This design was run with a modified .lib file in place of the original IHP SG13G2 PDK's. Gate delays, capacitances and power were changed (see the excerpt below), so these are not the results of the original IHP SG13G2. The PDK's .lef, .gds and wire RC files are unchanged.

===== src/rtl/mantissa_div_if.sv =====
// Bundle of request/result signals for the sequential mantissa divider.
//
// Handshake: the master holds a_in/b_in stable and raises start for one or
// more cycles; a request is taken on any rising edge where busy=0 (including
// the cycle done=1). done is a one-cycle pulse; q/rem/dz (and sticky) stay
// valid from that pulse until the next request is taken.
//
// Signals
//   start        master -> slave  request
//   a_in, b_in   master -> slave  normalized dividend / divisor mantissas
//   busy         slave -> master  iteration in progress
//   done         slave -> master  one-cycle result-valid pulse
//   q            slave -> master  quotient, q[QW-1] has weight 2^0
//   rem          slave -> master  final partial remainder (after last shift)
//   dz           slave -> master  divide-by-zero flag
//   sticky       slave -> master  |rem, only with MANT_DIV_STICKY_EN
//
// Build option: MANT_DIV_STICKY_EN adds the sticky signal.
interface mantissa_div_if #(
  parameter int MW = 24,
  parameter int QW = MW + 2
);
  logic          start;
  logic [MW-1:0] a_in;
  logic [MW-1:0] b_in;
  logic          busy;
  logic          done;
  logic [QW-1:0] q;
  logic [MW:0]   rem;
  logic          dz;
`ifdef MANT_DIV_STICKY_EN
  logic          sticky;

  modport master (output start, a_in, b_in,
                  input  busy, done, q, rem, dz, sticky);
  modport slave  (input  start, a_in, b_in,
                  output busy, done, q, rem, dz, sticky);
`else
  modport master (output start, a_in, b_in,
                  input  busy, done, q, rem, dz);
  modport slave  (input  start, a_in, b_in,
                  output busy, done, q, rem, dz);
`endif
endinterface


===== src/rtl/mantissa_div_seq.sv =====
// Sequential radix-2 restoring divider for normalized FP mantissas.
// Produces QW quotient bits (integer bit, fraction, guard/round) one per
// clock, MSB first, plus the final partial remainder and a divide-by-zero
// flag. Sits between operand unpack and round/normalize in the FP divide path.
//
// Ports
//   clk        rising-edge clock
//   rst_n      synchronous reset, active low
//   bus        mantissa_div_if.slave (start, a_in, b_in, busy, done, q, rem,
//              dz, and sticky when MANT_DIV_STICKY_EN is defined)
//   dbg_state  current FSM state (0 IDLE, 1 RUN, 2 DONE)
//
// Build option: MANT_DIV_STICKY_EN adds a registered sticky = |rem output.
// Without it, downstream rounding derives sticky from rem.
module mantissa_div_seq #(
  parameter int MW = 24,
  parameter int QW = MW + 2
) (
  input  logic           clk,
  input  logic           rst_n,
  mantissa_div_if.slave  bus,
  output logic [1:0]     dbg_state
);

  localparam int CW = $clog2(QW);

  typedef enum logic [1:0] {
    IDLE = 2'd0,
    RUN  = 2'd1,
    DONE = 2'd2
  } state_t;

  state_t        state_q, state_d;
  logic          accept;
  logic [MW:0]   r_q;      // partial remainder, one bit wider than b
  logic [MW-1:0] b_q;
  logic [CW-1:0] cnt_q;    // index of the quotient bit being produced
  logic [QW-1:0] q_q;
  logic [MW:0]   rem_q;
  logic          dz_q;
  logic [MW+1:0] diff;
  logic          borrow;
  logic [MW:0]   r_next;
  logic          unused_diff_bit;

  // A request is taken whenever no iteration is running; DONE counts as idle.
  always_comb begin
    accept = bus.start && (state_q != RUN);
  end

  // Trial subtract: the top bit of the (MW+2)-bit difference is the borrow.
  // For in-range operands R < 2B, so a successful difference always fits in
  // MW bits and the shifted value fits back into MW+1.
  always_comb begin
    diff   = {1'b0, r_q} - {2'b00, b_q};
    borrow = diff[MW+1];
    r_next = borrow ? {r_q[MW-1:0], 1'b0} : {diff[MW-1:0], 1'b0};
  end

  assign unused_diff_bit = diff[MW];

  // FSM: state register
  always_ff @(posedge clk) begin
    if (!rst_n) state_q <= IDLE;
    else        state_q <= state_d;
  end

  // FSM: next state
  always_comb begin
    state_d = state_q;
    case (state_q)
      IDLE, DONE: begin
        if (bus.start)             state_d = (bus.b_in == '0) ? DONE : RUN;
        else if (state_q == DONE)  state_d = IDLE;
      end
      RUN: begin
        if (cnt_q == '0) state_d = DONE;
      end
      default: state_d = IDLE;
    endcase
  end

  // FSM: outputs
  always_comb begin
    bus.busy  = (state_q == RUN);
    bus.done  = (state_q == DONE);
    dbg_state = state_q;
  end

  // Datapath. Results are cleared when a request is taken, so quotient bits
  // below the current index read as zero while iterating.
  always_ff @(posedge clk) begin
    if (!rst_n) begin
      r_q   <= '0;
      b_q   <= '0;
      cnt_q <= '0;
      q_q   <= '0;
      rem_q <= '0;
      dz_q  <= 1'b0;
    end else if (accept) begin
      r_q   <= {1'b0, bus.a_in};
      b_q   <= bus.b_in;
      cnt_q <= CW'(QW - 1);
      rem_q <= '0;
      if (bus.b_in == '0) begin
        q_q  <= '1;
        dz_q <= 1'b1;
      end else begin
        q_q  <= '0;
        dz_q <= 1'b0;
      end
    end else if (state_q == RUN) begin
      q_q[cnt_q] <= ~borrow;
      r_q        <= r_next;
      if (cnt_q == '0) rem_q <= r_next;
      else             cnt_q <= cnt_q - 1'b1;
    end
  end

  assign bus.q   = q_q;
  assign bus.rem = rem_q;
  assign bus.dz  = dz_q;

`ifdef MANT_DIV_STICKY_EN
  logic sticky_q;

  // Registered together with the last remainder; a zero divisor leaves it 0.
  always_ff @(posedge clk) begin
    if (!rst_n)                                sticky_q <= 1'b0;
    else if (accept)                           sticky_q <= 1'b0;
    else if ((state_q == RUN) && (cnt_q == '0)) sticky_q <= |r_next;
  end

  assign bus.sticky = sticky_q;
`endif

endmodule


===== src/flat_wrapper.sv =====
// flat-port wrapper written by rule: the top's interface ports become plain ports
module mantissa_div_seq_flat 
#(
  parameter int MW = 24,
  parameter int QW = MW + 2
)
  (clk, rst_n, dbg_state, bus_start, bus_a_in, bus_b_in, bus_busy, bus_done, bus_q, bus_rem, bus_dz);
  mantissa_div_if #(.MW(MW), .QW(QW)) bus_i ();
  input  logic clk;
  input  logic rst_n;
  output logic [1:0] dbg_state;
  input wire logic [$bits(bus_i.start)-1:0] bus_start;
  input wire logic [$bits(bus_i.a_in)-1:0] bus_a_in;
  input wire logic [$bits(bus_i.b_in)-1:0] bus_b_in;
  output wire logic [$bits(bus_i.busy)-1:0] bus_busy;
  output wire logic [$bits(bus_i.done)-1:0] bus_done;
  output wire logic [$bits(bus_i.q)-1:0] bus_q;
  output wire logic [$bits(bus_i.rem)-1:0] bus_rem;
  output wire logic [$bits(bus_i.dz)-1:0] bus_dz;
  assign bus_i.start = bus_start;
  assign bus_i.a_in = bus_a_in;
  assign bus_i.b_in = bus_b_in;
  assign bus_busy = bus_i.busy;
  assign bus_done = bus_i.done;
  assign bus_q = bus_i.q;
  assign bus_rem = bus_i.rem;
  assign bus_dz = bus_i.dz;
  mantissa_div_seq #(.MW(MW), .QW(QW)) u_core (.clk(clk), .rst_n(rst_n), .bus(bus_i), .dbg_state(dbg_state));
endmodule

===== config.mk =====
export PLATFORM = ihp-sg13g2
export DESIGN_NAME = mantissa_div_seq_flat
export DESIGN_NICKNAME = d
export VERILOG_FILES = /design/src/rtl/mantissa_div_if.sv /design/src/rtl/mantissa_div_seq.sv /design/src/flat_wrapper.sv
export SDC_FILE = /design/constraint.sdc
export NUM_CORES = 1
export LEC_CHECK = 0
export ABC_AREA = 1
export BUFFER_PORTS_ARGS = -buffer_cell sg13g2_buf_2
export CELL_PAD_IN_SITES_DETAIL_PLACEMENT = 1
export CELL_PAD_IN_SITES_GLOBAL_PLACEMENT = 2
export CORE_MARGIN = 22
export CORE_UTILIZATION = 34
export DETAILED_ROUTE_END_ITERATION = 10
export LIB_FILES = /design/modified/sg13g2_stdcell_typ_1p20V_25C.lib
export PLACE_DENSITY_LB_ADDON = 0.25
export SETUP_SLACK_MARGIN = 0.2
export SLEW_MARGIN = 40
export SYNTH_ARGS = -nofsm -noshare
export SYNTH_HDL_FRONTEND = slang
export SYNTH_SLANG_ARGS = --single-unit

===== constraint.sdc =====
create_clock -name clk -period 4.85 [get_ports clk]
set_input_delay 0.485 -clock clk [delete_from_list [all_inputs] [get_ports clk]]
set_output_delay 0.485 -clock clk [all_outputs]
set_load 0.005 [all_outputs]

===== ihp-sg13g2_excerpts/config.mk =====
# Excerpt of ihp-sg13g2/config.mk
# A value set with ?= is a default, which the design's own settings replace.
export DONT_USE_CELLS += \
sg13g2_lgcp_1 \
sg13g2_sighold \
sg13g2_slgcp_1 \
sg13g2_dfrbp_2
export MIN_ROUTING_LAYER    ?= Metal2
export MAX_ROUTING_LAYER    ?= Metal5

===== ihp-sg13g2_excerpts/tech.lef =====
# Excerpt of ihp-sg13g2/lef/sg13g2_tech.lef
LAYER Metal1
  TYPE ROUTING ;
  DIRECTION HORIZONTAL ;
  PITCH 0.42 ;
  WIDTH 0.16 ;
END Metal1
LAYER Metal2
  TYPE ROUTING ;
  DIRECTION VERTICAL ;
  PITCH 0.48 ;
  WIDTH 0.20 ;
END Metal2
LAYER Metal3
  TYPE ROUTING ;
  DIRECTION HORIZONTAL ;
  PITCH 0.42 ;
  WIDTH 0.20 ;
END Metal3
LAYER Metal4
  TYPE ROUTING ;
  DIRECTION VERTICAL ;
  PITCH 0.48 ;
  WIDTH 0.20 ;
END Metal4
LAYER Metal5
  TYPE ROUTING ;
  DIRECTION HORIZONTAL ;
  PITCH 0.42 ;
  WIDTH 0.20 ;
END Metal5
# Excerpt of ihp-sg13g2/lef/sg13g2_stdcell.lef
SITE CoreSite
  CLASS CORE ;
  SIZE 0.48 BY 3.78 ;
END CoreSite

===== ihp-sg13g2_excerpts/setRC.tcl =====
# Excerpt of ihp-sg13g2/setRC.tcl
# kohm/um and pF/um, for estimates until the routed wires are extracted.
set_layer_rc -layer Metal2 -resistance 2.53519E-03 -capacitance 1.69121E-04
set_layer_rc -layer Metal3 -resistance 1.54329E-03 -capacitance 1.82832E-04
set_layer_rc -layer Metal4 -resistance 6.31424E-04 -capacitance 1.66454E-04
set_layer_rc -layer Metal5 -resistance 6.84051E-04 -capacitance 8.57431E-05
set_wire_rc -signal -resistance 2.07259E-03 -capacitance 1.73072E-04
set_wire_rc -clock -resistance 2.48603E-03 -capacitance 1.44812E-04

===== ihp-sg13g2_excerpts/modified/cells.lib =====
/* modified .lib (not the original values) */
/* Excerpt of the modified library that the flow read. Cells: for some kinds of gate, the type with
   the most total area after synthesis of the first run. Some cells of the worst setup path after
   synthesis of the first run are included. Delay tables are given for some arcs of that path, cut
   to the rows and columns near its slews and loads. Further tables are examples, with their first
   few index points only. Other cells, attributes and tables are omitted. */
/* /design/modified/sg13g2_stdcell_typ_1p20V_25C.lib (modified) */
library (sg13g2_stdcell_typ_1p20V_25C) {
  delay_model : table_lookup;
  capacitive_load_unit (1,pf);
  leakage_power_unit : "1pW";
  time_unit : "1ns";
  voltage_unit : "1V";
  nom_voltage : 1.2;
  power_lut_template (POWER_7x7ds1) {
    variable_1 : input_transition_time;
    variable_2 : total_output_net_capacitance;
  }
  lu_table_template (TIMING_DELAY_7x7ds1) {
    variable_1 : input_net_transition;
    variable_2 : total_output_net_capacitance;
  }
  power_lut_template (passive_POWER_7x1ds1) {
    variable_1 : input_transition_time;
  }
  cell (sg13g2_a21oi_1) {
    area : 9.072;
    cell_leakage_power : 119.056;
    pin (Y) {
      direction : "output";
      function : "!((A1*A2)+B1)";
      internal_power () {
        related_pin : "B1";
        rise_power (POWER_7x7ds1) {
          index_1 ("0.0186, 0.0966");
          index_2 ("0.001, 0.0234");
          values ( \
            "0.00412294, 0.00494555", \
            "0.00401366, 0.00448802" \
          );
        }
      }
    }
    pin (A1) {
      direction : "input";
      capacitance : 0.0030742;
    }
    pin (A2) {
      direction : "input";
      capacitance : 0.00311048;
    }
    pin (B1) {
      direction : "input";
      capacitance : 0.00293586;
    }
  }
  cell (sg13g2_a21oi_2) {
    area : 14.5152;
    pin (Y) {
      direction : "output";
      function : "!((A1*A2)+B1)";
      timing () {
        related_pin : "A1";
        timing_sense : negative_unate;
        timing_type : combinational;
        cell_rise (TIMING_DELAY_7x7ds1) {
          index_1 ("0.0186, 0.0966");
          index_2 ("0.001, 0.0468");
          values ( \
            "0.043543, 0.18209", \
            "0.0686439, 0.215111" \
          );
        }
      }
    }
    pin (A1) {
      direction : "input";
      capacitance : 0.0059293;
    }
    pin (A2) {
      direction : "input";
      capacitance : 0.00620189;
    }
    pin (B1) {
      direction : "input";
      capacitance : 0.00575291;
    }
  }
  cell (sg13g2_and2_1) {
    area : 9.072;
    cell_leakage_power : 218.8;
    pin (X) {
      direction : "output";
      function : "(A*B)";
      timing () {
        related_pin : "B";
        timing_sense : positive_unate;
        timing_type : combinational;
        cell_fall (TIMING_DELAY_7x7ds1) {
          index_1 ("0.0186, 0.0966");
          index_2 ("0.001, 0.0234");
          values ( \
            "0.0995406, 0.191103", \
            "0.157733, 0.251128" \
          );
        }
      }
    }
    pin (A) {
      direction : "input";
      capacitance : 0.00223745;
    }
    pin (B) {
      direction : "input";
      capacitance : 0.00223179;
    }
  }
  cell (sg13g2_buf_1) {
    area : 7.2576;
    cell_leakage_power : 104.801;
    pin (X) {
      direction : "output";
      function : "A";
    }
    pin (A) {
      direction : "input";
      capacitance : 0.00235393;
    }
  }
  cell (sg13g2_buf_16) {
    area : 45.36;
    pin (X) {
      direction : "output";
      function : "A";
      timing () {
        related_pin : "A";
        timing_sense : positive_unate;
        timing_type : combinational;
        cell_rise (TIMING_DELAY_7x7ds1) {
          index_1 ("0.0186, 0.0966");
          index_2 ("0.001, 0.3744, 0.624");
          values ( \
            "0.0638053, 0.148134, 0.198363", \
            "0.106715, 0.192405, 0.242528" \
          );
        }
      }
    }
    pin (A) {
      direction : "input";
      capacitance : 0.0177319;
    }
  }
  cell (sg13g2_dfrbpq_1) {
    area : 48.9888;
    cell_leakage_power : 658.566;
    pin (Q) {
      direction : "output";
      function : "IQ";
      timing () {
        related_pin : "CLK";
        timing_sense : non_unate;
        timing_type : rising_edge;
        cell_rise (TIMING_DELAY_7x7ds1) {
          index_1 ("0.0186, 0.0966, 0.174");
          index_2 ("0.001, 0.0234");
          values ( \
            "0.187574, 0.265867", \
            "0.23266, 0.311642", \
            "0.263462, 0.3423" \
          );
        }
      }
    }
    pin (CLK) {
      direction : "input";
      capacitance : 0.00232653;
      internal_power () {
        rise_power (passive_POWER_7x1ds1) {
          index_1 ("0.0186, 0.0966");
          values ( \
            "0.0124829, 0.0120464" \
          );
        }
      }
    }
    pin (D) {
      direction : "input";
      capacitance : 0.00119248;
    }
    pin (RESET_B) {
      direction : "input";
      capacitance : 0.00427279;
    }
    ff (IQ,IQN) {
      clear : "RESET_B'";
      clocked_on : "CLK";
      next_state : "D";
    }
  }
  cell (sg13g2_inv_1) {
    area : 5.4432;
    cell_leakage_power : 92.6147;
    pin (Y) {
      direction : "output";
      function : "!(A)";
      timing () {
        related_pin : "A";
        timing_sense : negative_unate;
        timing_type : combinational;
        cell_rise (TIMING_DELAY_7x7ds1) {
          index_1 ("0.0186, 0.0966, 0.174");
          index_2 ("0.001, 0.0234, 0.039");
          values ( \
            "0.0267341, 0.110366, 0.166578", \
            "0.0517834, 0.165593, 0.224045", \
            "0.0642971, 0.209339, 0.274608" \
          );
        }
      }
    }
    pin (A) {
      direction : "input";
      capacitance : 0.00286745;
    }
  }
  cell (sg13g2_nand2_1) {
    area : 7.2576;
    cell_leakage_power : 125.931;
    pin (Y) {
      direction : "output";
      function : "!(A*B)";
      internal_power () {
        related_pin : "B";
        rise_power (POWER_7x7ds1) {
          index_1 ("0.0186, 0.0966");
          index_2 ("0.001, 0.0234, 0.039");
          values ( \
            "0.00268541, 0.00288852, 0.00285454", \
            "0.0024754, 0.00270112, 0.00270827" \
          );
        }
      }
    }
    pin (A) {
      direction : "input";
      capacitance : 0.00202015;
    }
    pin (B) {
      direction : "input";
      capacitance : 0.00208468;
    }
  }
  cell (sg13g2_nand2_2) {
    area : 10.8864;
    pin (Y) {
      direction : "output";
      function : "!(A*B)";
      timing () {
        related_pin : "A";
        timing_sense : negative_unate;
        timing_type : combinational;
        cell_rise (TIMING_DELAY_7x7ds1) {
          index_1 ("0.0186, 0.0966");
          index_2 ("0.001, 0.0468, 0.078");
          values ( \
            "0.0231026, 0.0979632, 0.146975", \
            "0.0440382, 0.146168, 0.19688" \
          );
        }
      }
    }
    pin (A) {
      direction : "input";
      capacitance : 0.00391413;
    }
    pin (B) {
      direction : "input";
      capacitance : 0.00399919;
    }
  }
  cell (sg13g2_nand3_1) {
    area : 9.072;
    pin (Y) {
      direction : "output";
      function : "!(A*B*C)";
      timing () {
        related_pin : "A";
        timing_sense : negative_unate;
        timing_type : combinational;
        cell_fall (TIMING_DELAY_7x7ds1) {
          index_1 ("0.0186, 0.0966, 0.174");
          index_2 ("0.001, 0.0234, 0.039");
          values ( \
            "0.0496404, 0.203675, 0.308836", \
            "0.0784453, 0.245302, 0.351062", \
            "0.0967655, 0.285132, 0.392985" \
          );
        }
      }
    }
    pin (A) {
      direction : "input";
      capacitance : 0.00201584;
    }
    pin (B) {
      direction : "input";
      capacitance : 0.00210664;
    }
    pin (C) {
      direction : "input";
      capacitance : 0.00208542;
    }
  }
  cell (sg13g2_nor2_1) {
    area : 7.2576;
    cell_leakage_power : 78.7773;
    pin (Y) {
      direction : "output";
      function : "!(A+B)";
      timing () {
        related_pin : "A";
        timing_sense : negative_unate;
        timing_type : combinational;
        cell_rise (TIMING_DELAY_7x7ds1) {
          index_1 ("0.0186, 0.0966");
          index_2 ("0.001, 0.0234");
          values ( \
            "0.0557907, 0.22998", \
            "0.0872621, 0.271373" \
          );
        }
      }
    }
    pin (A) {
      direction : "input";
      capacitance : 0.00240214;
    }
    pin (B) {
      direction : "input";
      capacitance : 0.00230606;
    }
  }
  cell (sg13g2_o21ai_1) {
    area : 9.072;
    cell_leakage_power : 132.972;
    pin (Y) {
      direction : "output";
      function : "!((A1+A2)*B1)";
      timing () {
        related_pin : "A1";
        timing_sense : negative_unate;
        timing_type : combinational;
        cell_rise (TIMING_DELAY_7x7ds1) {
          index_1 ("0.0186, 0.0966");
          index_2 ("0.001, 0.0234");
          values ( \
            "0.0728572, 0.243753", \
            "0.10393, 0.279075" \
          );
        }
      }
    }
    pin (A1) {
      direction : "input";
      capacitance : 0.00333783;
    }
    pin (A2) {
      direction : "input";
      capacitance : 0.00330719;
    }
    pin (B1) {
      direction : "input";
      capacitance : 0.00317753;
    }
  }
  cell (sg13g2_tiehi) {
    area : 7.2576;
    cell_leakage_power : 88.8411;
    pin (L_HI) {
      direction : "output";
      function : "1";
    }
  }
  cell (sg13g2_xnor2_1) {
    area : 14.5152;
    cell_leakage_power : 163.604;
    pin (Y) {
      direction : "output";
      function : "!(A^B)";
      timing () {
        related_pin : "B";
        timing_sense : non_unate;
        timing_type : combinational;
        cell_rise (TIMING_DELAY_7x7ds1) {
          index_1 ("0.0186, 0.0966, 0.174");
          index_2 ("0.001, 0.0234");
          values ( \
            "0.0414832, 0.158585", \
            "0.0663864, 0.190276", \
            "0.0820046, 0.220437" \
          );
        }
      }
    }
    pin (A) {
      direction : "input";
      capacitance : 0.00511583;
    }
    pin (B) {
      direction : "input";
      capacitance : 0.00463036;
    }
  }
}

The following results are with the modified .lib, not the original.
## After elaboration in Yosys (flattened, before gate mapping)

Index checks and enable logic that the tools add are counted.

| word-level totals | value |
|---|---|
| memory bits (read-only) | 0 |
| RAM bits | 0 |
| flip-flop bits (word level) | 108 |
| memories | 0 |
| latch bits | 0 |

| cells by class | value |
|---|---|
| shift operators | 0 |
| reduce and logical (&&, ||, !) cells | 12 |
| add/subtract/negate cells | 2 |
| muxes and demuxes | 18 |
| order comparisons | 2 |
| $mul | 0 |
| bitwise operators | 3 |
| div/mod/pow operators | 0 |
| equality and inequality tests | 6 |

Operators with widths:

| cell | count |
|---|---|
| $mux W26 | 3 |
| $mux W24 | 2 |
| $bwmux W26 | 1 |
| $sub A25 B24 Y26 | 1 |
| $mux W25 | 1 |
| $logic_not A24 Y1 | 1 |
| $mux W5 | 3 |
| $mux W2 | 4 |
| $reduce_and A2 Y1 | 4 |
| $lt A5 B6 Y1 const B | 1 |
| $ne A2 B1 Y1 const B | 3 |
| $demux W1 S5 | 1 |
| $ge A5 B1 Y1 const B | 1 |
| $logic_not A5 Y1 | 1 |
| $sub A5 B1 Y5 const B | 1 |
| $pmux W2 S2 | 1 |
| $reduce_or A2 Y1 | 2 |
| $ne A3 B3 Y1 const B | 1 |
| $not A1 Y1 | 3 |
| $eq A2 B1 Y1 const B | 1 |
| $eq A2 B2 Y1 const B | 1 |
| $logic_and A1 B1 Y1 | 2 |
| $logic_not A2 Y1 | 1 |
| $mux W1 | 2 |
| $reduce_bool A2 Y1 | 1 |

## Logic depth before layout (Yosys ltp)

Gate-level depths: netlist of the first run.

| logic depth | value |
|---|---|
| depth in word-level cells | 7 |
| gate-level depth with buffers | 32 |
| gate-level depth less buffers | 31 |

## Least setup slack after synthesis of the first run

OpenSTA, ideal clock, no wires.

| timing path | value |
|---|---|
| kind | reg-to-reg |
| from | reg u_core.r_q[1] |
| to | reg u_core.rem_q[1], in the netlist u_core.bus.rem[1] |
| path slack | 2.469 ns |
| required time | 4.703 ns |
| arrival | 2.234 ns |
| setup time | 0.147 ns |
| stages on the path, launching flop included | 31 |
| cells stage by stage | dfrbpq_1 > xnor2_1 > nand2_2 > nand2_2 > nand2_2 > nand2_2 > nand2_2 > nand3_1 > nand3_1 > nand2_2 > nand3_1 > nand2_2 > nand3_1 > nand2_2 > nand3_1 > nand2_2 > nand3_1 > nand2_2 > nand3_1 > nand2_2 > nand2_2 > nand2_2 > nand3_1 > nand2_2 > nand2_2 > nand2_2 > buf_16 > buf_16 > nand3_1 > and2_1 > a21oi_2 |

| on the way | value |
|---|---|
| word-level cells in the longest chain between the ends | 2 |

RTL lines:

| what | RTL line | text |
|---|---|---|
| from (decl) | mantissa_div_seq.sv:35 | `logic [MW:0] r_q;` |
| from (signal assigned) | mantissa_div_seq.sv:101 | `r_q <= {1'b0, bus.a_in};` |
| from (signal assigned) | mantissa_div_seq.sv:114 | `r_q <= r_next;` |
| $sub A25 B24 Y26 | mantissa_div_seq.sv:55 | `diff = {1'b0, r_q} - {2'b00, b_q};` |
| $mux W25 | mantissa_div_seq.sv:57 | `r_next = borrow ? {r_q[MW-1:0], 1'b0} : {diff[MW-1:0], 1'b0};` |
| to (signal assigned) | mantissa_div_seq.sv:115 | `if (cnt_q == '0) rem_q <= r_next;` |
| to (decl) | mantissa_div_seq.sv:39 | `logic [MW:0] rem_q;` |

Every way passes these cells.
A chain may end at the register's enable or synchronous reset.

## Worst setup path after layout of the first run

| timing path | value |
|---|---|
| from | reg u_core.r_q[0] |
| to | reg u_core.r_q[8] |

| on the way | value |
|---|---|
| word-level cells in the longest chain between the ends | 4 |

RTL lines:

| what | RTL line | text |
|---|---|---|
| $sub A25 B24 Y26 | mantissa_div_seq.sv:55 |  |
| $mux W25 | mantissa_div_seq.sv:57 |  |
| $mux W24 | mantissa_div_seq.sv:112 | `end else if (state_q == RUN) begin` |
| $mux W24 | mantissa_div_seq.sv:100 | `end else if (accept) begin` |

Every way passes these cells. The select of a mux whose other input is x is not followed.

## The excerpt's cells in the synthesized netlist of the first run

Cells by type:

| library cell | count | area (um^2) |
|---|---|---|
| dfrbpq_1 | 107 | 5241.8 |
| a21oi_1 | 168 | 1524.1 |
| nand2_1 | 141 | 1023.3 |
| o21ai_1 | 79 | 716.7 |
| nor2_1 | 88 | 638.7 |
| inv_1 | 117 | 636.9 |
| nand3_1 | 47 | 426.4 |
| buf_1 | 42 | 304.8 |
| xnor2_1 | 19 | 275.8 |
| nand2_2 | 16 | 174.2 |
| buf_16 | 2 | 90.7 |
| and2_1 | 2 | 18.1 |
| a21oi_2 | 1 | 14.5 |
| tiehi | 1 | 7.3 |
| other types (14) | 88 | 939.8 |
| all cells | 918 | 12033.1 |

## Worst setup path after synthesis of the first run, arc by arc

OpenSTA, ideal clock, no wires.

| launch | value |
|---|---|
| kind | reg-to-reg |
| launch clock arrival | 0.0000 ns |

Arc by arc:

| library cell | pins | edge in and out | input transition (ns) | fanout | load capacitance (pF) | arc delay (ns) | arrival at the output (ns) |
|---|---|---|---|---|---|---|---|
| dfrbpq_1 | CLK -> Q | rise -> rise | 0.0000 | 4 | 0.0124 | 0.2166 | 0.2166 |
| xnor2_1 | B -> Y | rise -> rise | 0.0732 | 2 | 0.0086 | 0.1004 | 0.3170 |
| nand2_2 | A -> Y | rise -> fall | 0.0943 | 1 | 0.0038 | 0.0628 | 0.3798 |
| nand2_2 | A -> Y | fall -> rise | 0.0434 | 2 | 0.0086 | 0.0437 | 0.4235 |
| nand2_2 | A -> Y | rise -> fall | 0.0404 | 1 | 0.0038 | 0.0454 | 0.4689 |
| nand2_2 | A -> Y | fall -> rise | 0.0372 | 2 | 0.0086 | 0.0416 | 0.5106 |
| nand2_2 | A -> Y | rise -> fall | 0.0410 | 2 | 0.0040 | 0.0460 | 0.5566 |
| nand3_1 | A -> Y | fall -> rise | 0.0376 | 2 | 0.0041 | 0.0461 | 0.6027 |
| nand3_1 | A -> Y | rise -> fall | 0.0476 | 2 | 0.0058 | 0.0947 | 0.6974 |
| nand2_2 | A -> Y | fall -> rise | 0.0866 | 2 | 0.0051 | 0.0501 | 0.7475 |
| nand3_1 | A -> Y | rise -> fall | 0.0386 | 2 | 0.0059 | 0.0913 | 0.8389 |
| nand2_2 | A -> Y | fall -> rise | 0.0854 | 2 | 0.0051 | 0.0498 | 0.8887 |
| (+7 left out) | -- | -- | -- | -- | -- | -- | -- |
| nand2_2 | A -> Y | fall -> rise | 0.0671 | 2 | 0.0087 | 0.0516 | 1.4373 |
| nand2_2 | A -> Y | rise -> fall | 0.0441 | 1 | 0.0038 | 0.0466 | 1.4839 |
| nand2_2 | A -> Y | fall -> rise | 0.0346 | 3 | 0.0098 | 0.0429 | 1.5268 |
| nand3_1 | A -> Y | rise -> fall | 0.0461 | 1 | 0.0038 | 0.0800 | 1.6068 |
| nand2_2 | A -> Y | fall -> rise | 0.0723 | 2 | 0.0086 | 0.0531 | 1.6599 |
| nand2_2 | A -> Y | rise -> fall | 0.0428 | 1 | 0.0038 | 0.0462 | 1.7061 |
| nand2_2 | A -> Y | fall -> rise | 0.0327 | 1 | 0.0180 | 0.0566 | 1.7627 |
| buf_16 | A -> X | rise -> rise | 0.0618 | 9 | 0.0752 | 0.1044 | 1.8671 |
| buf_16 | A -> X | rise -> rise | 0.0390 | 10 | 0.0205 | 0.0795 | 1.9466 |
| nand3_1 | A -> Y | rise -> fall | 0.0229 | 2 | 0.0042 | 0.0735 | 2.0201 |
| and2_1 | B -> X | fall -> fall | 0.0721 | 1 | 0.0060 | 0.1601 | 2.1802 |
| a21oi_2 | A1 -> Y | fall -> rise | 0.0503 | 1 | 0.0012 | 0.0543 | 2.2345 |

| end of the path | value |
|---|---|
| arrival | 2.2345 ns |
| required time | 4.7031 ns |
| path slack | 2.4686 ns |

The following results are with the modified .lib, not the original.
==> results of run 1 <==
## kinds of logic after synthesis
logic type,Yosys count,share of synthesized area (%)
flops,107,43.6
other cells,2,0.121
xor+xnor,23,2.77
simple gates,365,24.6
compound gates,252,19.2
buf+inv,169,9.80
## cell type report
cell class              count  area (um2)
inverters                 119         651
multi-input cells         640        5600
clock buffers              22         786
fillers                  2613       20300
repair buffers            169        1420
tie cells                 108         784
flip-flops and latches    107        5240
## state kept, by name (all words and copies together) (netlist names)
signal            flops
u_core.b_q           24
u_core.bus.dz         1
u_core.bus.q         26
u_core.bus.rem       24
u_core.cnt_q          5
u_core.dbg_state      2
u_core.r_q           25
## worst paths after layout
check | start | to | slack [ps] | cells past startpoint
worst max-delay path | u_core.r_q[0] | u_core.r_q[8] | 1350 | 34
worst min-delay path | bus_b_in[6] | u_core.b_q[6] | 320 | 3
worst max register to register | u_core.r_q[0] | u_core.r_q[8] | 1350 | 34
worst min register to register | u_core.bus.rem[5] | u_core.bus.rem[5] | 350 | 2
## per-stage QoR
step / utilization (%) / cells / setup slack, ps / hold WS (ps)
after detailed placement: 39.4 / 1143 / 1300 / 344
after floorplan: - / 1024 / 2470 / 327
final: 41.6 / 1165 / 1350 / 323
after global placement: 39.4 / 1143 / 1330 / 340
after global routing: 41.6 / 1165 / 786 / 290
after CTS: 41.6 / 1165 / 1280 / 300
## per-layer routing
metal	track usage, %	routed length, um	part of all wire, %
Metal5	0	3	0.010
Metal4	0	133	0.45
Metal3	12.5	13700	46
Metal2	17.8	15800	53
## power by group
group          internal, W  switching (W)  total [W]
registers          0.00143      0.0000259    0.00146
logic             0.000308       0.000309   0.000617
clock network     0.000830       0.000265    0.00110
## cell usage in the layout (no fill, tap or decap)
cell,synthesis,final
a21oi_1,168,168
o21ai_1,79,79
a21oi_2,1,1
nand2_2,16,16
nand3_1,47,47
nor2_1,88,88
and2_1,2,2
inv_1,117,117
xor2_1,4,4
buf_2,0,105
nand2b_1,47,47
nor3_1,3,3
nand4_1,5,5
inv_2,2,2
a221oi_1,2,2
a22oi_1,1,1
nand3b_1,3,3
nor2b_1,7,7
tiehi,1,107
buf_1,42,69
nor4_1,6,6
a21o_1,1,1
buf_8,5,1
tielo,1,1
xnor2_1,19,19
buf_16,2,16
dfrbpq_1,107,107
nand2_1,141,141
## worst reg2reg max path, delay by kind of cell, from the launching register on
family	cells	stage delay (ps)
buffers and inverters	5	940
and+or+nand+nor	27	1990
AOI/OAI and AO/OA	2	140
DFF	1	260
==> impl_metrics.toml, run 1 <==
[cts]
root_buffer = "buf_8"
post-cts-setup-buffers = 0
clk_latency_ps = 360
numClockSinks = 107
path_clk_slew_ps = 40
cts_buffers = 17
cts_resized = 0
clockBufferDepth = 2
cts_hold_buf = 0
htree_levels = 4
cts_tree = "built"

[grt]
grt_pass1_vias = 7083
grt_max_degree = 17
grt_first_pass_wirelength_um = 46400
globalRouteTotalUtil_pct = 7.45
grt-ovfl-total = 0
antenna_found_initial = 0

[route]
wire_per_inst_um = 25.4
vias = 6360
routed_via_density = 5.46
wl_um = 29600
first_pass_iters = 4
drc = 0
drt_iter0_markers = 171
ant_nets = 0

[cells_and_area]
area_growth_pct = 20.3
fin_nets = 1213
final_area_um2 = 14500
final_layout_size_suffix_gt1_share_pct = 12.1
diodes = 0

[timing]
setup_viol_count_final = 0
max_freq_mhz = 285
drv_fanout = 1
skew_ps = 5.38
slew_headroom_pct = 81.6
rsz0062_at_grt = "false"
tightest_slew_ps = 461
min_period_ps = 3500
tns_ps = 0
finalHoldViolations = 0
slew_violations = 0
fin_crit_sh_pct = 72.3

[floorplan]
die_w_um = 232
core-area_um2 = 34800
io_pins = 107
die_height_um = 232
rows = 49
die-area_um2 = 53900
floorplan.initialDensity_pct = 34.6
tap_cells = 0

[setup_path]
crit_arrival_ps = 3710
cp_slowest_cell = "dfrbpq_1"
path_max_fanout = 8
cp-end-kind = "flip-flop"
critPathTopFamily = "simple AND/OR/NAND/NOR gates"
max_stage_delay_ps = 260
critical_path_class = "reg -> reg"
path_common_cell = "nand2_2"
worstSetupStartpointType = "flip-flop"
critPathBufInv = 5
required_ps = 5050

[synth]
synth-seq-cells = 107
ys_top_cells_by_count = "a21oi_1, nand2_1, inv_1, dfrbpq_1, nor2_1"
synth_most_common_cell = "a21oi_1"
synthFlopType = "dfrbpq_1"
yosys-top-cells-area = "dfrbpq_1, a21oi_1, nand2_1"
netlist_area_um2 = 12000
synth_top_area_share_pct = 43.6
ys_types = 28
seq_area_frac_synth_pct = 43.6
synthCells = 918
yosysWarningCount = 1
yosysTopAreaCell = "dfrbpq_1"
avgSynthCellArea_um2 = 13.1

[min_path]
hold_class = "in -> reg"

[pwr]
ir_worst_vdd_mv = 3.68
p_total_w = 0.00317
p_leak_nw = 1800
powerDensity_nw_per_um2 = 219

[run_status]
status = "complete, but fails checks"
violations = "max-fanout violations"

[placement]
placed_area_um2 = 13700
hpwl_um = 24200
port-buffer-count = 105
gp_congestion = 0.512

[flow_run]
drv_cap = 0
Note: power is estimated with default switching activity, not from simulation.
==> inputs of run 2 (changes only) <==
==> constraint.sdc (replaced) <==
create_clock -name clk -period 3.5 [get_ports clk]
set_input_delay 0.35 -clock clk [delete_from_list [all_inputs] [get_ports clk]]
set_output_delay 0.35 -clock clk [all_outputs]
set_load 0.005 [all_outputs]
The following results are with the modified .lib, not the original.
==> run 2 against run 1 <==
  * The run still ends with max-fanout violations unresolved
  * Die area unchanged
  * Clock power up 36%
  * Via count fell by 1.3%
  * Largest cell class unchanged
  * Highest routed layer is now Metal4
==> impl_metrics.toml, run 2 (synthesis gave the netlist of run 1 again) <==
[run_status]
status = "complete, but fails checks"
violations = "max-fanout violations"

[timing]
finalHoldViolations = 0
skew_ps = 4.65
slew_headroom_pct = 82.4
tns_ps = 0
drv_fanout = 1
slew_violations = 0
tightest_slew_ps = 442
setup_viol_count_final = 0
min_period_ps = 2900
rsz0062_at_grt = "true"
fin_crit_sh_pct = 82.9
max_freq_mhz = 345

[floorplan]
die_height_um = 232
core-area_um2 = 34800
die-area_um2 = 53900
tap_cells = 0
rows = 49
floorplan.initialDensity_pct = 34.6
io_pins = 107
die_w_um = 232

[cells_and_area]
fin_nets = 1220
area_growth_pct = 21.0
final_area_um2 = 14600
final_layout_size_suffix_gt1_share_pct = 13.1
final_core_util_pct = 41.9
largest_reg_flops = 26
diodes = 0
final_cell_mix = "a21oi_1, nand2_1, inv_1"
layout_commonest_cell = "a21oi_1"

[placement]
gp_congestion = 0.514
hpwl_um = 24300
placed_area_um2 = 13800
port-buffer-count = 105

[pwr]
ir_worst_vdd_mv = 3.98
p_sw_w = 0.000823
pwr-share-comb_pct = 20.1
p_clk_share_pct = 34.1
powerDensity_nw_per_um2 = 302
switching_share_pct = 18.7
p_seq_share_pct = 45.9
p_leak_nw = 1790
intPower_w = 0.00357

[route]
wl_um = 29600
vias = 6275
wire_per_inst_um = 25.3
routed_via_density = 5.35
first_pass_iters = 4
drc = 0
drt_iter0_markers = 203
ant_nets = 0

[setup_path]
worstSetupStartpointType = "flip-flop"
path_common_cell = "nand2_2"
path_max_fanout = 8
cp-end-kind = "flip-flop"
critical_path_class = "reg -> reg"
cp_slowest_cell = "dfrbpq_1"
startpoint = "u_core.r_q[1]"
max_stage_delay_ps = 240
r2r_start = "u_core.r_q[1]"
required_ps = 3690
crit_arrival_ps = 3100

[cts]
cts_tree = "built"
clockBufferDepth = 2
cts_hold_buf = 0
root_buffer = "buf_8"
post-cts-setup-buffers = 0
numClockSinks = 107
path_clk_slew_ps = 30
htree_levels = 4
cts_resized = 0
cts_buffers = 17
clk_latency_ps = 360

[grt]
antenna_found_initial = 0
grt_first_pass_wirelength_um = 46300
grt-ovfl-total = 0
globalRouteTotalUtil_pct = 7.43
grt_max_degree = 17
grt_pass1_vias = 6897

[min_path]
hold_class = "in -> reg"
hold_start = "bus_b_in[5]"

[flow_run]
drv_cap = 0
## run 2: cell count changes in the layout (fill, tap and decap cells not counted)
cell   previous run  this run
buf_1            69        64
buf_2           105       116
buf_4             0         1
## run 2: path summary, 6_finish.rpt
path	endpoint	slack (ps)	cells past startpoint
setup / recovery	u_core.bus.q[16]	600	31
hold / removal	u_core.b_q[5]	190	3
setup reg to reg	u_core.bus.q[16]	600	31
hold reg to reg	u_core.bus.rem[7]	350	2
## run 2: through the flow
step / hold slack (ps) / setup WS (ps) / total power (W) / cells
6_report: 195 / 598 / 0.00440 / 1172
5_1_grt: 161 / 199 / 0.00459 / 1172
3_5_place_dp: 346 / 473 / 0.00291 / 1150
3_3_place_gp: 340 / 597 / 0.00290 / 1150
2_1_floorplan: 327 / 1120 / 0.00279 / 1024
4_1_cts: 162 / 445 / 0.00443 / 1172
## run 2: per-layer routing
metal	part of all wire (%)	routed length, um	GRT usage [%]	up-vias
Metal1	-	-	-	3440
Metal2	54	15900	17.9	2799
Metal3	45	13500	12.3	36
Metal4	1.0	303	0.0811	0
Metal5	0	0	0	-
## run 2: final cells by class
cell class	count	area, um2
Inverter	119	651
Tie cell	108	784
Fill cell	2610	20200
Multi-Input combinational cell	640	5600
Sequential cell	107	5240
Clock buffer	22	786
Timing Repair Buffer	176	1500
## run 2: power groups by stage
stage | Sequential (W) | Clock [W] | Combinational [W]
final | 0.00202 | 0.00150 | 0.000883
after CTS | 0.00202 | 0.00153 | 0.000876
after floorplan | 0.00202 | 0 | 0.000764
after global placement | 0.00204 | 0 | 0.000861
after global routing | 0.00202 | 0.00157 | 0.000990
after detailed placement | 0.00204 | 0 | 0.000872
## run 2: critical path, delay by kind of cell, from the launching register on
kind	cells	cell delay, ps
flip-flops	1	240
AO/OA/AOI/OAI	2	140
XOR/XNOR	1	130
AND/OR/NAND/NOR	26	1880
buffers and inverters	2	340
==> inputs of run 3 (changes only) <==
==> constraint.sdc (replaced) <==
create_clock -name clk -period 2.7 [get_ports clk]
set_input_delay 0.27 -clock clk [delete_from_list [all_inputs] [get_ports clk]]
set_output_delay 0.27 -clock clk [all_outputs]
set_load 0.005 [all_outputs]
The following results are with the modified .lib, not the original.
==> run 3 against run 2 <==
  * Clock-buffer cell count unchanged
  * Maximum frequency decreased by 6.3%
  * Global-route usage increased by 0.63 points
  * The run ends with max-fanout violations, negative setup slack unresolved
  * Critical path type unchanged
  * Largest cell class unchanged
  * Die area unchanged
  * Hold slack got worse by 85 ps
==> impl_metrics.toml, run 3 (synthesis gave the netlist of run 1 again) <==
[setup_path]
critPathBufInv = 26
r2r.worst_path.cells = 32
max_stage_delay_ps = 250
worstSetupStartpointType = "flip-flop"
critical_path_class = "reg -> reg"
path_max_fanout = 4
crit_end = "u_core.r_q[2]"
rr_endpoint = "u_core.r_q[2]"
cp.depth = 32
crit_arrival_ps = 3310
required_ps = 2910
cp_slowest_cell = "dfrbpq_2"
r2r_start = "u_core.r_q[1]"
path_common_cell = "buf_1"
startpoint = "u_core.r_q[1]"
cp-end-kind = "flip-flop"
critPathTopFamily = "buffers and inverters"
r2r_slack_ps = -400

[timing]
setup_ws_ps = -397
skew_ps = 4.01
rsz0062_at_grt = "true"
drv_fanout = 1
tns_ps = -17300
setup_viol_count_final = 74
tightest_slew_ps = 336
whs_ps = 110
finalHoldViolations = 0
fin_crit_sh_pct = 115
slew_headroom_pct = 86.6
max_freq_mhz = 323
slew_violations = 0
min_period_ps = 3100

[cells_and_area]
final_cell_count_no_fill = 1322
final_layout_size_suffix_gt1_share_pct = 18.2
multi_input_area_um2 = 5820
nFillCells = 2593
largest_reg_flops = 26
layout_commonest_cell = "buf_1"
diodes = 0
seq_area_um2 = 5250
fin_nets = 1370
final_cell_mix = "buf_1, a21oi_1, buf_2"
area_growth_pct = 37.2

[floorplan]
die_w_um = 232
die_height_um = 232
core-area_um2 = 34800
io_pins = 107
die-area_um2 = 53900
floorplan.initialDensity_pct = 34.6
tap_cells = 0
rows = 49

[grt]
grt-ovfl-total = 0
antenna_found_initial = 0
globalRouteTotalUtil_pct = 8.07
grt_max_degree = 17
grt_pass1_vias = 7547
grt_first_pass_wirelength_um = 50000

[placement]
port-buffer-count = 105
gp_congestion = 0.514
place_ws_ps = -67.1
hpwl_um = 24400
dp_cells = 1176

[route]
first_pass_iters = 4
routed_via_density = 5.31
wl_um = 33200
drc = 0
vias = 7020
ant_nets = 0
wire_per_inst_um = 25.1
drt_iter0_markers = 266

[cts]
cts_tree = "built"
clk_latency_ps = 360
path_clk_slew_ps = 40
clockBufferDepth = 2
numClockSinks = 107
cts_buffers = 17
htree_levels = 4
root_buffer = "buf_8"

[min_path]
hold_class = "in -> reg"

[run_status]
status = "complete, but fails checks"
violations = "max-fanout violations, negative setup slack"

[pwr]
ir_worst_vdd_mv = 9.27
p_leak_nw = 1590
powerDensity_nw_per_um2 = 416

[flow_run]
drv_cap = 0
run 3: stage by stage:
stage	power, W	area, um2	utilization (%)
global placement	0.00393	14100	40.5
detailed placement	0.00394	14100	40.5
floorplan	0.00361	12800	-
CTS	0.00628	15800	45.3
finish	0.00686	16500	47.5
global route	0.00712	16500	47.5
run 3: worst min-delay path by stage:
| stage | start | end | slack [ps] | cells past startpoint |
|---|---|---|---|---|
| final | bus_b_in[19] | u_core.b_q[19] | 110 | 3 |
| after global routing | bus_b_in[17] | u_core.b_q[17] | 90 | 3 |
| after CTS | bus_b_in[19] | u_core.b_q[19] | 80 | 3 |
| after detailed placement | u_core.bus.rem[14] | u_core.bus.rem[14] | 340 | 2 |
| after global placement | u_core.bus.rem[8] | u_core.bus.rem[8] | 340 | 2 |
| after floorplan | u_core.b_q[7] | u_core.b_q[7] | 330 | 2 |
run 3: worst min-delay path, delay by kind of cell:
family          cells  cell delay (ps)
compound gates      1               50
buf+inv             2              110
run 3: final cells by class:
| cell class | instances | share of cell area, % |
|---|---|---|
| Multi-Input combinational cell | 640 | 35.2 |
| Sequential cell | 107 | 31.8 |
| Inverter | 119 | 4.01 |
| Clock buffer | 22 | 4.76 |
| Timing Repair Buffer | 326 | 19.5 |
| Tie cell | 108 | 4.75 |
run 3: power breakdown:
group,total [W],internal [W],switching (W)
Combinational,0.00228,0.00146,0.000814
Sequential,0.00262,0.00257,0.0000473
Clock,0.00197,0.00149,0.000479
Total,0.00686,0.00552,0.00134
run 3: routing by layer:
layer | vias up | wire [um] | GRT usage, % | share of wire [%]
Metal1 | 3741 | - | - | -
Metal2 | 3220 | 18800 | 20.4 | 56
Metal3 | 59 | 14100 | 12.7 | 42
Metal4 | 0 | 393 | 0 | 1.2
Metal5 | - | 0 | 0 | 0
run 3: repair_timing:
item / 4_1_cts / 5_1_grt
gates resized for setup: 12 / 102
hold buffers: 0 / 0
setup endpoints to repair: 71 / 74
pin swaps: 18 / 41
setup buffers: 114 / 10
